===== config.mk =====
export PLATFORM = asap7
export DESIGN_NAME = ram_port_master
export DESIGN_NICKNAME = d
export VERILOG_FILES = /design/src/rtl/ram_port_master.sv
export SDC_FILE = /design/constraint.sdc
export NUM_CORES = 1
export LEC_CHECK = 0
export BUFFER_PORTS_ARGS = -buffer_cell BUFx2_ASAP7_75t_R
export CAP_MARGIN = 30
export CORE_ASPECT_RATIO = 1.25
export CORE_UTILIZATION = 40
export CORNER = BC
export DETAILED_ROUTE_END_ITERATION = 12
export GPL_ROUTABILITY_DRIVEN = 0
export GPL_TIMING_DRIVEN = 0
export PLACE_DENSITY = 0.65
export SLEW_MARGIN = 20
export SYNTH_ARGS = -nofsm -noshare
export SYNTH_HDL_FRONTEND = slang
export SYNTH_SLANG_ARGS = --single-unit

===== constraint.sdc =====
# times in ps, capacitances in fF
create_clock -name clk -period 1004 [get_ports clk]
set_input_delay 150.6 -clock clk [delete_from_list [all_inputs] [get_ports clk]]
set_output_delay 150.6 -clock clk [all_outputs]
set_load 1 [all_outputs]

===== src/rtl/ram_port_master.sv =====
// CPU-side initiator for one RAM read channel and one RAM write channel.
// Turns a single valid/ready load/store into a one-cycle size pulse, waits for is_ready, and returns extended data.
module ram_port_master #(
    parameter int TIMEOUT_CYCLES = 255
) (
    input  logic        clk,
    input  logic        reset,
    input  logic        req_valid,
    output logic        req_ready,
    input  logic        req_write,
    input  logic [1:0]  req_size,
    input  logic        req_signed,
    input  logic [31:0] req_addr,
    input  logic [31:0] req_wdata,
    output logic        resp_valid,
    output logic [31:0] resp_rdata,
    output logic        resp_error,
    output logic [31:0] rd_address,
    output logic [1:0]  rd_sig_read,
    input  logic [31:0] rd_data,
    input  logic        rd_is_ready,
    output logic [31:0] wr_address,
    output logic [1:0]  wr_sig_write,
    output logic [31:0] wr_data,
    input  logic        wr_is_ready
);

    localparam int CW = $clog2(TIMEOUT_CYCLES + 1);
    localparam logic [CW-1:0] CNT_LAST = CW'(TIMEOUT_CYCLES - 1);

    typedef enum logic [2:0] {
        S_IDLE, S_ISSUE, S_GUARD, S_WAIT, S_DRAIN, S_RESP
    } state_t;

    state_t state, state_n;

    logic          write_q, write_n;
    logic [1:0]    size_q, size_n;
    logic          signed_q, signed_n;
    logic          err_q, err_n;
    logic [31:0]   rdata_q, rdata_n;
    logic [CW-1:0] cnt, cnt_n;

    logic          req_ready_n, resp_valid_n, resp_error_n;
    logic [31:0]   resp_rdata_n;
    logic [31:0]   rd_address_n, wr_address_n, wr_data_n;
    logic [1:0]    rd_sig_read_n, wr_sig_write_n;

    logic accept, sel_ready, timeout;

    assign accept    = req_valid && req_ready;
    // Only the channel the request was issued on is ever consulted.
    assign sel_ready = write_q ? wr_is_ready : rd_is_ready;
    assign timeout   = (cnt == CNT_LAST);

    function automatic logic [31:0] extend(input logic [31:0] d, input logic [1:0] sz, input logic sg);
        case (sz)
            2'd1:    extend = {{24{sg & d[7]}}, d[7:0]};
            2'd2:    extend = {{16{sg & d[15]}}, d[15:0]};
            default: extend = d;
        endcase
    endfunction

    // NOTE: async reset covers every flop, including the captured read data, so no X can reach resp_rdata.
    always_ff @(posedge clk or posedge reset) begin
        if (reset) begin
            state        <= S_IDLE;
            write_q      <= 1'b0;
            size_q       <= 2'd0;
            signed_q     <= 1'b0;
            err_q        <= 1'b0;
            rdata_q      <= '0;
            cnt          <= '0;
            req_ready    <= 1'b1;
            resp_valid   <= 1'b0;
            resp_error   <= 1'b0;
            resp_rdata   <= '0;
            rd_address   <= '0;
            rd_sig_read  <= 2'd0;
            wr_address   <= '0;
            wr_sig_write <= 2'd0;
            wr_data      <= '0;
        end else begin
            // NOTE: non-blocking so every register samples pre-edge values regardless of statement order.
            state        <= state_n;
            write_q      <= write_n;
            size_q       <= size_n;
            signed_q     <= signed_n;
            err_q        <= err_n;
            rdata_q      <= rdata_n;
            cnt          <= cnt_n;
            req_ready    <= req_ready_n;
            resp_valid   <= resp_valid_n;
            resp_error   <= resp_error_n;
            resp_rdata   <= resp_rdata_n;
            rd_address   <= rd_address_n;
            rd_sig_read  <= rd_sig_read_n;
            wr_address   <= wr_address_n;
            wr_sig_write <= wr_sig_write_n;
            wr_data      <= wr_data_n;
        end
    end

    always_comb begin
        // NOTE: default first so no path through the case leaves state_n unassigned (no latch).
        state_n = state;
        case (state)
            S_IDLE:  if (accept) state_n = (req_size == 2'd0) ? S_RESP : S_ISSUE;
            S_ISSUE: state_n = S_GUARD;
            S_GUARD: state_n = S_WAIT;
            S_WAIT: begin
                if (sel_ready)    state_n = S_RESP;
                else if (timeout) state_n = S_DRAIN;
            end
            S_DRAIN: if (sel_ready) state_n = S_IDLE;
            S_RESP:  state_n = S_IDLE;
            default: state_n = S_IDLE;
        endcase
    end

    always_comb begin
        write_n        = write_q;
        size_n         = size_q;
        signed_n       = signed_q;
        err_n          = err_q;
        rdata_n        = rdata_q;
        cnt_n          = cnt;
        req_ready_n    = (state_n == S_IDLE);
        resp_valid_n   = 1'b0;
        resp_error_n   = 1'b0;
        resp_rdata_n   = resp_rdata;
        rd_address_n   = rd_address;
        rd_sig_read_n  = rd_sig_read;
        wr_address_n   = wr_address;
        wr_sig_write_n = wr_sig_write;
        wr_data_n      = wr_data;
        case (state)
            S_IDLE: begin
                if (accept) begin
                    write_n  = req_write;
                    size_n   = req_size;
                    signed_n = req_signed;
                    err_n    = (req_size == 2'd0);
                    if (req_size != 2'd0) begin
                        if (req_write) begin
                            wr_sig_write_n = req_size;
                            wr_address_n   = req_addr;
                            wr_data_n      = req_wdata;
                        end else begin
                            rd_sig_read_n = req_size;
                            rd_address_n  = req_addr;
                        end
                    end
                end
            end
            S_ISSUE: begin
                // The responder latches on the 0 -> nonzero edge, so the size code lives for one cycle.
                if (write_q) wr_sig_write_n = 2'd0;
                else         rd_sig_read_n  = 2'd0;
            end
            S_GUARD: cnt_n = '0;
            S_WAIT: begin
                if (sel_ready) begin
                    if (!write_q) rdata_n = rd_data;
                end else if (timeout) begin
                    err_n        = 1'b1;
                    resp_valid_n = 1'b1;
                    resp_error_n = 1'b1;
                    resp_rdata_n = '0;
                end else begin
                    cnt_n = cnt + 1'b1;
                end
            end
            S_RESP: begin
                resp_valid_n = 1'b1;
                resp_error_n = err_q;
                resp_rdata_n = (err_q || write_q) ? 32'd0 : extend(rdata_q, size_q, signed_q);
            end
            default: ;
        endcase
    end

endmodule

==> impl_metrics.yaml, run 1 <==
route:
  wl_per_cell_um: 1.89
  viasPerCell: 6.08
  drc: 0
  drt-pass1-iter-count: 2
  initialDrtViolationCount: 110
  drt-total-wl_um: 2590
  ant_nets: 0
  num_vias: 8336
synthesis:
  async_flop_share_pct: 100
  yosys.area.top_type: "DFFASRHQNx1"
  yosysUniqueCellTypes: 30
  synth-seq-cells: 183
  synth_top_area_share_pct: 57.3
  syn_area_um2: 121
  synth.area.top_cells: "DFFASRHQNx1 (57%), OA21x2 (13%), NAND2x1 (10%), INVx1 (5.3%), OAI22x1 (3.9%)"
  yosys_warnings: 1
  avgSynthCellArea_um2: 0.157
  yosys-top-cells-count: "DFFASRHQNx1 (183), OA21x2 (158), INVx1 (147)"
  synth_top_flop_cell: "DFFASRHQNx1"
  synthCells: 773
  yosysMostFrequentCell: "DFFASRHQNx1"
  yosysSeqAreaShare_pct: 57.3
place:
  dp_cells: 1340
  hpwlAfterDp_um: 2000
  dp_slack_ps: 669
  port_buffers: 239
layout:
  drive_gt1_share_pct: 39.9
  layout.nets: 1322
  final_cells: 1370
  fill_cells: 1588
  areaGrowthSynthToFinish_pct: 29.6
  n_antenna_cell: 0
die:
  die_w_um: 17.6
  coreArea_um2: 297
  num_io_pins: 240
  start_util_pct: 40.8
  fp-row-count: 71
  die-area_um2: 377
  die_y_um: 21.5
global_route:
  overflow: 0
  m2_usage_pct: 19.6
  grtUsagem3_pct: 16.1
  grt_max_degree: 48
  grt_pass1_wl_um: 4060
  grt.busiest_layer: "M2"
  grt_pass1_vias: 7814
  grtUsageTotal_pct: 8.49
  grt_use_m4_pct: 3.28
status:
  status: "finished, final reports clean"
cts:
  cts-buffers-inserted: 17
  ctsHoldBuffers: 0
  root_buffer: "BUFx4"
  htree_levels: 4
  clock_path_buffers: 2
  path_clk_slew_ps: 13
  cts_tree: "built"
  cts.sinks: 183
  ctsResizeCount: 0
  cts_setup_buffers: 0
  insertion_delay_ps: 65
timing:
  period_needed_ps: 293
  tns_ps: 0
  fin_crit_sh_pct: 29.2
  slew_viol_final: 0
  rsz0062_at_grt: "false"
  setup_ws_ps: 711
  hold_ws_ps: 38.7
  setup_violations: 0
  finalClockSkew_ps: 3.75
  fmax_mhz: 3410
  hold_viol_final: 0
  tightest_slew_ps: 88.0
  relSlewSlack_pct: 72.5
power_and_ir_drop:
  swShare_pct: 32.9
  p_comb_share_pct: 41.1
  vdd_drop_max_mv: 2.04
  power.share.clock_pct: 17.5
  power_frac_seq_pct: 41.5
  p_int_uw: 884
  netSwitchingPower_uw: 434
  leakagePower_nw: 79.7
  powerDensity_nw_per_um2: 8390
job:
  max-cap-violations: 0
critical_path:
  critPathBufInv: 2
  startpoint_type: "register"
  slowest_stage: "DFFASRHQNx1"
  critPathArrivalTime_ps: 143
  required_ps: 853
  critPathCaptureType: "primary output"
  worstPathCellList: "INVx1, BUFx2"
  reg2regPathDepth: 8
  cp_slowest_stage_delay_ps: 49
  crit_fanout: 4
  cp_num_cells: 2
  cpLargestDelayFamily: "flip-flops"
  crit_type: "reg2out"
worst_hold_path:
  holdPathStages: 1
  min_path_type: "reg2reg"
[flip-flops by register name (all words and copies together), names as in the netlist, 2 cells and up]
register      flops
rdata_q          32
wr_data          32
wr_address       32
rd_address       32
wr_sig_write      2
resp_rdata       32
state             3
rd_sig_read       2
size_q            2
cnt               8
[power by group through the flow]
stage               clock network [mW]  registers, mW  logic (mW)
floorplan                            0          0.548       0.399
global placement                     0          0.560       0.541
detailed placement                   0          0.553       0.546
CTS                              0.234          0.548       0.548
global route                     0.242          0.555       0.572
finish                           0.230          0.547       0.541
[routing by layer]
metal | routed length [µm] | up-vias
M7 | 0 | -
M6 | 0 | 0
M5 | 125 | 0
M4 | 297 | 122
M3 | 1210 | 494
M2 | 959 | 4571
M1 | - | 3149
[final cells by class]
type	count	area, µm²	share of cell area (%)
clock buffers	22	4.32	2.75
tie cells	183	8.00	5.10
inverters	147	6.46	4.11
multi-input cells	399	40.3	25.7
repair buffers	243	18.7	11.9
flip-flops and latches	183	69.4	44.2
clock inverters	8	0.758	0.483
well taps	142	4.14	2.64
plain buffers	43	4.94	3.15
[final timing paths]
path                                                  from                          to  slack, ps
worst min register to register  resp_rdata[29]$_DFFE_PP0P_  resp_rdata[29]$_DFFE_PP0P_         39
worst min-delay path            resp_rdata[29]$_DFFE_PP0P_  resp_rdata[29]$_DFFE_PP0P_         39
min in group asynchronous                            reset     wr_data[22]$_DFFE_PP0P_         97
max in group asynchronous                            reset         req_ready$_DFF_PP1_        772
worst max register to register          state[1]$_DFF_PP0_      wr_data[5]$_DFFE_PP0P_        759
worst max-delay path                   req_ready$_DFF_PP1_                   req_ready        711
[cells in the final DEF, fill, tap and decap left out, drive strengths merged]
| cell | synthesis | layout |
|---|---|---|
| AOI21 | 4 | 4 |
| AND3 | 4 | 4 |
| INV | 147 | 155 |
| AO32 | 4 | 4 |
| NOR3 | 1 | 1 |
| BUF | 43 | 308 |
| NOR2 | 5 | 5 |
| AND2 | 4 | 4 |
| OR2 | 4 | 4 |
| OR5 | 2 | 2 |
| AND4 | 3 | 3 |
| NAND2 | 141 | 141 |
| OAI21 | 10 | 10 |
| AND5 | 1 | 1 |
| AO21 | 2 | 2 |
| OA211 | 3 | 3 |
| TIEHI | 1 | 183 |
| DFFASRHQN | 183 | 183 |
| OAI22 | 32 | 32 |
| AO221 | 2 | 2 |
| OA21 | 158 | 158 |
| OR4 | 8 | 8 |
| OR3 | 9 | 9 |
| XOR2 | 2 | 2 |
[stage by stage]
| stage | area [µm²] | util, % | total power, mW |
|---|---|---|---|
| global placement | 151 | 50.7 | 1.10 |
| finish | 157 | 52.9 | 1.32 |
| CTS | 157 | 52.9 | 1.33 |
| floorplan | 129 | - | 0.946 |
| global route | 157 | 52.9 | 1.37 |
| detailed placement | 152 | 51.2 | 1.10 |
[kinds of logic after synthesis]
| family | Yosys count | share of synthesized area (%) |
|---|---|---|
| compound gates | 215 | 19.6 |
| xor+xnor | 2 | 0.265 |
| buf+inv | 190 | 9.39 |
| flops | 183 | 57.3 |
| other cells | 1 | 0.0361 |
| simple gates | 182 | 13.5 |
No activity file was read; power rests on OpenSTA's default activity.
==> run 2: changes to the inputs <==
Settings changed: ABC_AREA from default to 1.
Clock period 1004 ps to 290 ps, I/O delays scaled along.
==> impl_metrics.yaml, run 2 <==
route:
  wl_m3_um: 1350
  drt-pass1-iter-count: 4
  initialDrtViolationCount: 113
  drc: 0
  wl_m2_um: 973
  drt-total-wl_um: 2780
  wl_per_cell_um: 1.76
  wl_m4_um: 348
  viasPerCell: 5.80
  ant_nets: 0
  num_vias: 9169
critical_path:
  startpoint_type: "register"
  crit_fanout: 10
  required_ps: 342
  critPathArrivalTime_ps: 279
  crit_type: "reg2reg"
  critPathCaptureType: "register"
global_route:
  grt_pass1_wl_um: 4400
  grt_pass1_vias: 8782
  grtUsageTotal_pct: 8.75
  overflow: 0
  grt_max_degree: 64
synthesis:
  yosys_warnings: 1
  synth-seq-cells: 183
  synthCells: 880
  yosysUniqueCellTypes: 31
  yosys-top-cells-count: "INVx1 (197), DFFASRHQNx1 (183), NOR2x1 (100)"
  synth.area.top_cells: "DFFASRHQNx1 (55%), NOR2x1 (6.9%), INVx1 (6.8%), OAI21x1 (6.7%), NAND2x1 (5.9%)"
  avgSynthCellArea_um2: 0.144
  async_flop_share_pct: 100
  syn_area_um2: 127
  yosysSeqAreaShare_pct: 54.7
  yosys.area.top_type: "DFFASRHQNx1"
  yosysMostFrequentCell: "INVx1"
  synth_top_flop_cell: "DFFASRHQNx1"
  synth_top_area_share_pct: 54.7
power_and_ir_drop:
  swShare_pct: 35.7
  p_int_mw: 2.77
  netSwitchingPower_mw: 1.53
  p_comb_share_pct: 41.2
  power.share.clock_pct: 18.2
  power_frac_seq_pct: 40.6
  power_mw: 4.30
  powerDensity_nw_per_um2: 25300
  vdd_drop_max_mv: 8.59
  leakagePower_nw: 79.5
cts:
  cts.sinks: 183
  root_buffer: "BUFx4"
  clock_path_buffers: 2
  cts-buffers-inserted: 17
  path_clk_slew_ps: 13
  htree_levels: 4
  cts_tree: "built"
  cts_setup_buffers: 0
  insertion_delay_ps: 64
timing:
  fmax_mhz: 4390
  finalClockSkew_ps: 3.75
  rsz0062_at_grt: "false"
  period_needed_ps: 228
  setup_violations: 0
  setup_ws_ps: 62.1
  hold_ws_ps: 3.28
  fin_crit_sh_pct: 78.6
  tightest_slew_ps: 147
  relSlewSlack_pct: 54.2
  tns_ps: 0
  slew_viol_final: 0
  hold_viol_final: 0
layout:
  register_area_um2: 69.4
  multi_input_area_um2: 44.1
  n_antenna_cell: 0
  final_common_cell: "BUFx2"
  final_cells: 1582
  fill_cells: 1696
  layout.nets: 1529
  final_cell_area_um2: 170
  final_util_pct: 54.3
  most-common-layout-cells: "BUFx2 (364), INVx1 (196), DFFASRHQNx1 (183), TIEHIx1 (183), NOR2x1 (100)"
  drive_gt1_share_pct: 34.5
  areaGrowthSynthToFinish_pct: 34.0
status:
  status: "finished, final reports clean"
place:
  dpl_cell_area_um2: 157
  hpwlAfterDp_um: 2110
  dp_slack_ps: 67.7
  port_buffers: 239
  dp_cells: 1449
die:
  num_io_pins: 240
  coreArea_um2: 313
  die_w_um: 17.9
  die_y_um: 21.9
  fp-row-count: 73
  start_util_pct: 40.5
  die-area_um2: 393
worst_hold_path:
  min_path_type: "in2async"
job:
  max-cap-violations: 0
## run 2: path summary, 6_finish.rpt
check,cells past startpoint,to,start,slack (ps)
max,6,wr_data[11]$_DFFE_PP0P_,state[1]$_DFF_PP0_,62
min,3,wr_data[29]$_DFFE_PP0P_,reset,3
max reg2reg,6,wr_data[11]$_DFFE_PP0P_,state[1]$_DFF_PP0_,62
min reg2reg,1,resp_rdata[2]$_DFFE_PP0P_,resp_rdata[2]$_DFFE_PP0P_,38
max in group asynchronous,5,req_ready$_DFF_PP1_,reset,143
min in group clk,4,wr_address[10]$_DFFE_PP0P_,req_addr[10],4
## run 2: cell families after synthesis
kind of cell / after synthesis / share of synthesized area (%)
buffers and inverters: 244 / 10.5
and+or+nand+nor: 226 / 16.4
AOI/OAI and AO/OA: 222 / 17.9
DFF: 183 / 54.7
xor gates and xnor gates: 4 / 0.506
other: 1 / 0.0345
## run 2: repair_timing
item                                   CTS  global route
hold buffers                            73            29
gates resized for setup                  0             0
endpoints found under the hold margin  110            29
## run 2: per-layer routing
metal  up-vias  part of all wire [%]  GRT usage (%)
M6           0                     0              0
M2        4961                    35           18.1
M4         118                    13           4.87
M7           -                     0              0
M3         515                    48           17.4
M1        3575                     -              -
M5           0                   3.9           2.75
## run 2: power by group through the flow
| stage | Sequential, mW | Combinational [mW] | Clock [mW] |
|---|---|---|---|
| 4_1_cts | 1.75 | 1.78 | 0.797 |
| 2_1_floorplan | 1.74 | 1.25 | 0 |
| 5_1_grt | 1.77 | 1.88 | 0.825 |
| 3_5_place_dp | 1.77 | 1.75 | 0 |
| 3_3_place_gp | 1.77 | 1.73 | 0 |
| 6_report | 1.74 | 1.77 | 0.784 |
## run 2: final cells by class
type / instances / share of cell area [%]
repair buffers: 343 / 15.0
clock buffers: 20 / 2.32
plain buffers: 43 / 2.60
well taps: 146 / 2.50
clock inverters: 11 / 0.857
multi-input cells: 452 / 26.0
flip-flops and latches: 183 / 40.8
inverters: 201 / 5.25
tie cells: 183 / 4.71
## run 2: worst max-delay path: stages (launching register included)
cell	delay, ps
DFFASRHQNx1	58
NAND3x1	30
OR4x1	37
BUFx2	26
BUFx3	28
NAND2x1	13
OA21x2	17
==> run 3: changes to the inputs <==
Settings changed: ABC_AREA 1 to 0.
Clock period 290 ps to 210 ps, I/O delays scaled along.
==> impl_metrics.yaml, run 3 (synthesis results as in run 1) <==
job:
  max-cap-violations: 0
layout:
  final_cells: 1602
  layout.nets: 1554
  areaGrowthSynthToFinish_pct: 47.7
  n_antenna_cell: 0
  drive_gt1_share_pct: 52.1
  final_common_cell: "BUFx2"
  most-common-layout-cells: "BUFx2 (457), DFFASRHQNx1 (183), TIEHIx1 (183), OA21x2 (158), INVx1 (145)"
global_route:
  grt_pass1_vias: 9125
  grt_max_degree: 70
  grt_pass1_wl_um: 4530
  overflow: 0
  grtUsageTotal_pct: 9.34
timing:
  rsz0062_at_grt: "true"
  relSlewSlack_pct: 48.7
  setup_violations: 61
  setup_ws_ps: -8.37
  tightest_slew_ps: 164
  slew_viol_final: 0
  period_needed_ps: 218
  finalClockSkew_ps: 5.13
  hold_viol_final: 0
  fin_crit_sh_pct: 104
  fmax_mhz: 4580
route:
  num_vias: 9380
  wl_m4_um: 290
  wl_m2_um: 1000
  viasPerCell: 5.86
  routed.top_layer: "M5"
  drt-pass1-iter-count: 4
  wl_m3_um: 1460
  wl_per_cell_um: 1.79
  ant_nets: 0
  initialDrtViolationCount: 133
  drc: 0
  drt-total-wl_um: 2870
status:
  status: "finished, violations left"
  violations: "negative setup slack"
worst_hold_path:
  min_path_type: "in2reg"
place:
  port_buffers: 239
  hpwlAfterDp_um: 2020
  dp_cells: 1338
die:
  coreArea_um2: 297
  start_util_pct: 40.8
  num_io_pins: 240
  die_w_um: 17.6
  fp-row-count: 71
  die-area_um2: 377
  die_y_um: 21.5
cts:
  clock_path_buffers: 2
  cts.sinks: 183
  cts_tree: "built"
  cts-buffers-inserted: 17
  htree_levels: 4
  root_buffer: "BUFx4"
  insertion_delay_ps: 64
  path_clk_slew_ps: 16
power_and_ir_drop:
  power_mw: 6.64
  leakagePower_nw: 101
  powerDensity_nw_per_um2: 37100
  vdd_drop_max_mv: 11.7
critical_path:
  startpoint_type: "register"
  critPathCaptureType: "register"
  crit_fanout: 10
  crit_type: "reg2reg"
  required_ps: 258
  critPathArrivalTime_ps: 267
[run 3: cell count changes in the layout (fill, tap and decap cells not counted), moves of 51 or more]
cell and change:
AO21x1 -83, BUFx2 +93, INVx1 -51, NOR2x1 -95, OA21x2 +101, OAI21x1 -63
[run 3: critical path, stage by stage (launching register included)]
cell	delay, ps
DFFASRHQNx1	54
NAND2x2	9
OR4x1	31
OR3x2	35
BUFx4f	22
BUFx12f	16
NAND2x1	10
OA21x2	17
[run 3: area by class of cell]
| type | count | area (µm²) |
|---|---|---|
| fillers | 1533 | 118 |
| flip-flops and latches | 183 | 69.4 |
| multi-input cells | 399 | 42.6 |
| repair buffers | 477 | 37.0 |
| tie cells | 183 | 8.00 |
| inverters | 147 | 6.50 |
| plain buffers | 41 | 6.28 |
| clock buffers | 25 | 4.64 |
| well taps | 142 | 4.14 |
| clock inverters | 5 | 0.437 |
[run 3: path summary, 6_finish.rpt]
kind,slack (ps),cells after the start,startpoint,endpoint
max in group asynchronous,89,5,reset,req_ready$_DFF_PP1_
setup reg to reg,-8,7,state[1]$_DFF_PP0_,wr_address[20]$_DFFE_PP0P_
hold reg to reg,38,1,rdata_q[4]$_DFFE_PP0P_,resp_rdata[4]$_DFFE_PP0P_
setup / recovery,-8,7,state[1]$_DFF_PP0_,wr_address[20]$_DFFE_PP0P_
hold / removal,4,4,rd_data[14],rdata_q[14]$_DFFE_PP0P_
min in group asynchronous,7,4,reset,wr_data[15]$_DFFE_PP0P_
[run 3: timing repair]
action | 4_1_cts | 5_1_grt
hold buffers | 201 | 7
resized for setup | 41 | 39
setup buffers | 11 | 7
endpoints found under the setup margin | 159 | 159
cloned | 5 | 5
endpoints found under the hold margin | 184 | 7
pin swaps | 3 | 5
[run 3: where the power goes]
group	internal, mW	switching, mW	total (mW)
logic	1.69	1.21	2.90
clock network	0.620	0.475	1.09
registers	2.16	0.487	2.64
total	4.47	2.17	6.64
[run 3: stage by stage]
stage | util [%] | hold WS (ps) | setup slack, ps | TNS, ps | area [µm²]
floorplan | - | 36.0 | -8.09 | -608 | 131
global placement | 51.4 | 38.6 | -58.1 | -2424 | 153
detailed placement | 51.7 | 38.5 | -26.9 | -2613 | 153
CTS | 59.3 | 1.38 | -16.9 | -1212 | 176
global route | 60.2 | 0.128 | -14.5 | -774 | 179
finish | 60.2 | 4.08 | -8.37 | -336 | 179
[run 3: metal layers]
metal | vias up | track usage [%]
M1 | 3613 | -
M5 | 0 | 3.21
M4 | 135 | 2.85
M7 | - | 0
M2 | 5089 | 20.0
M3 | 543 | 19.6
M6 | 0 | 0
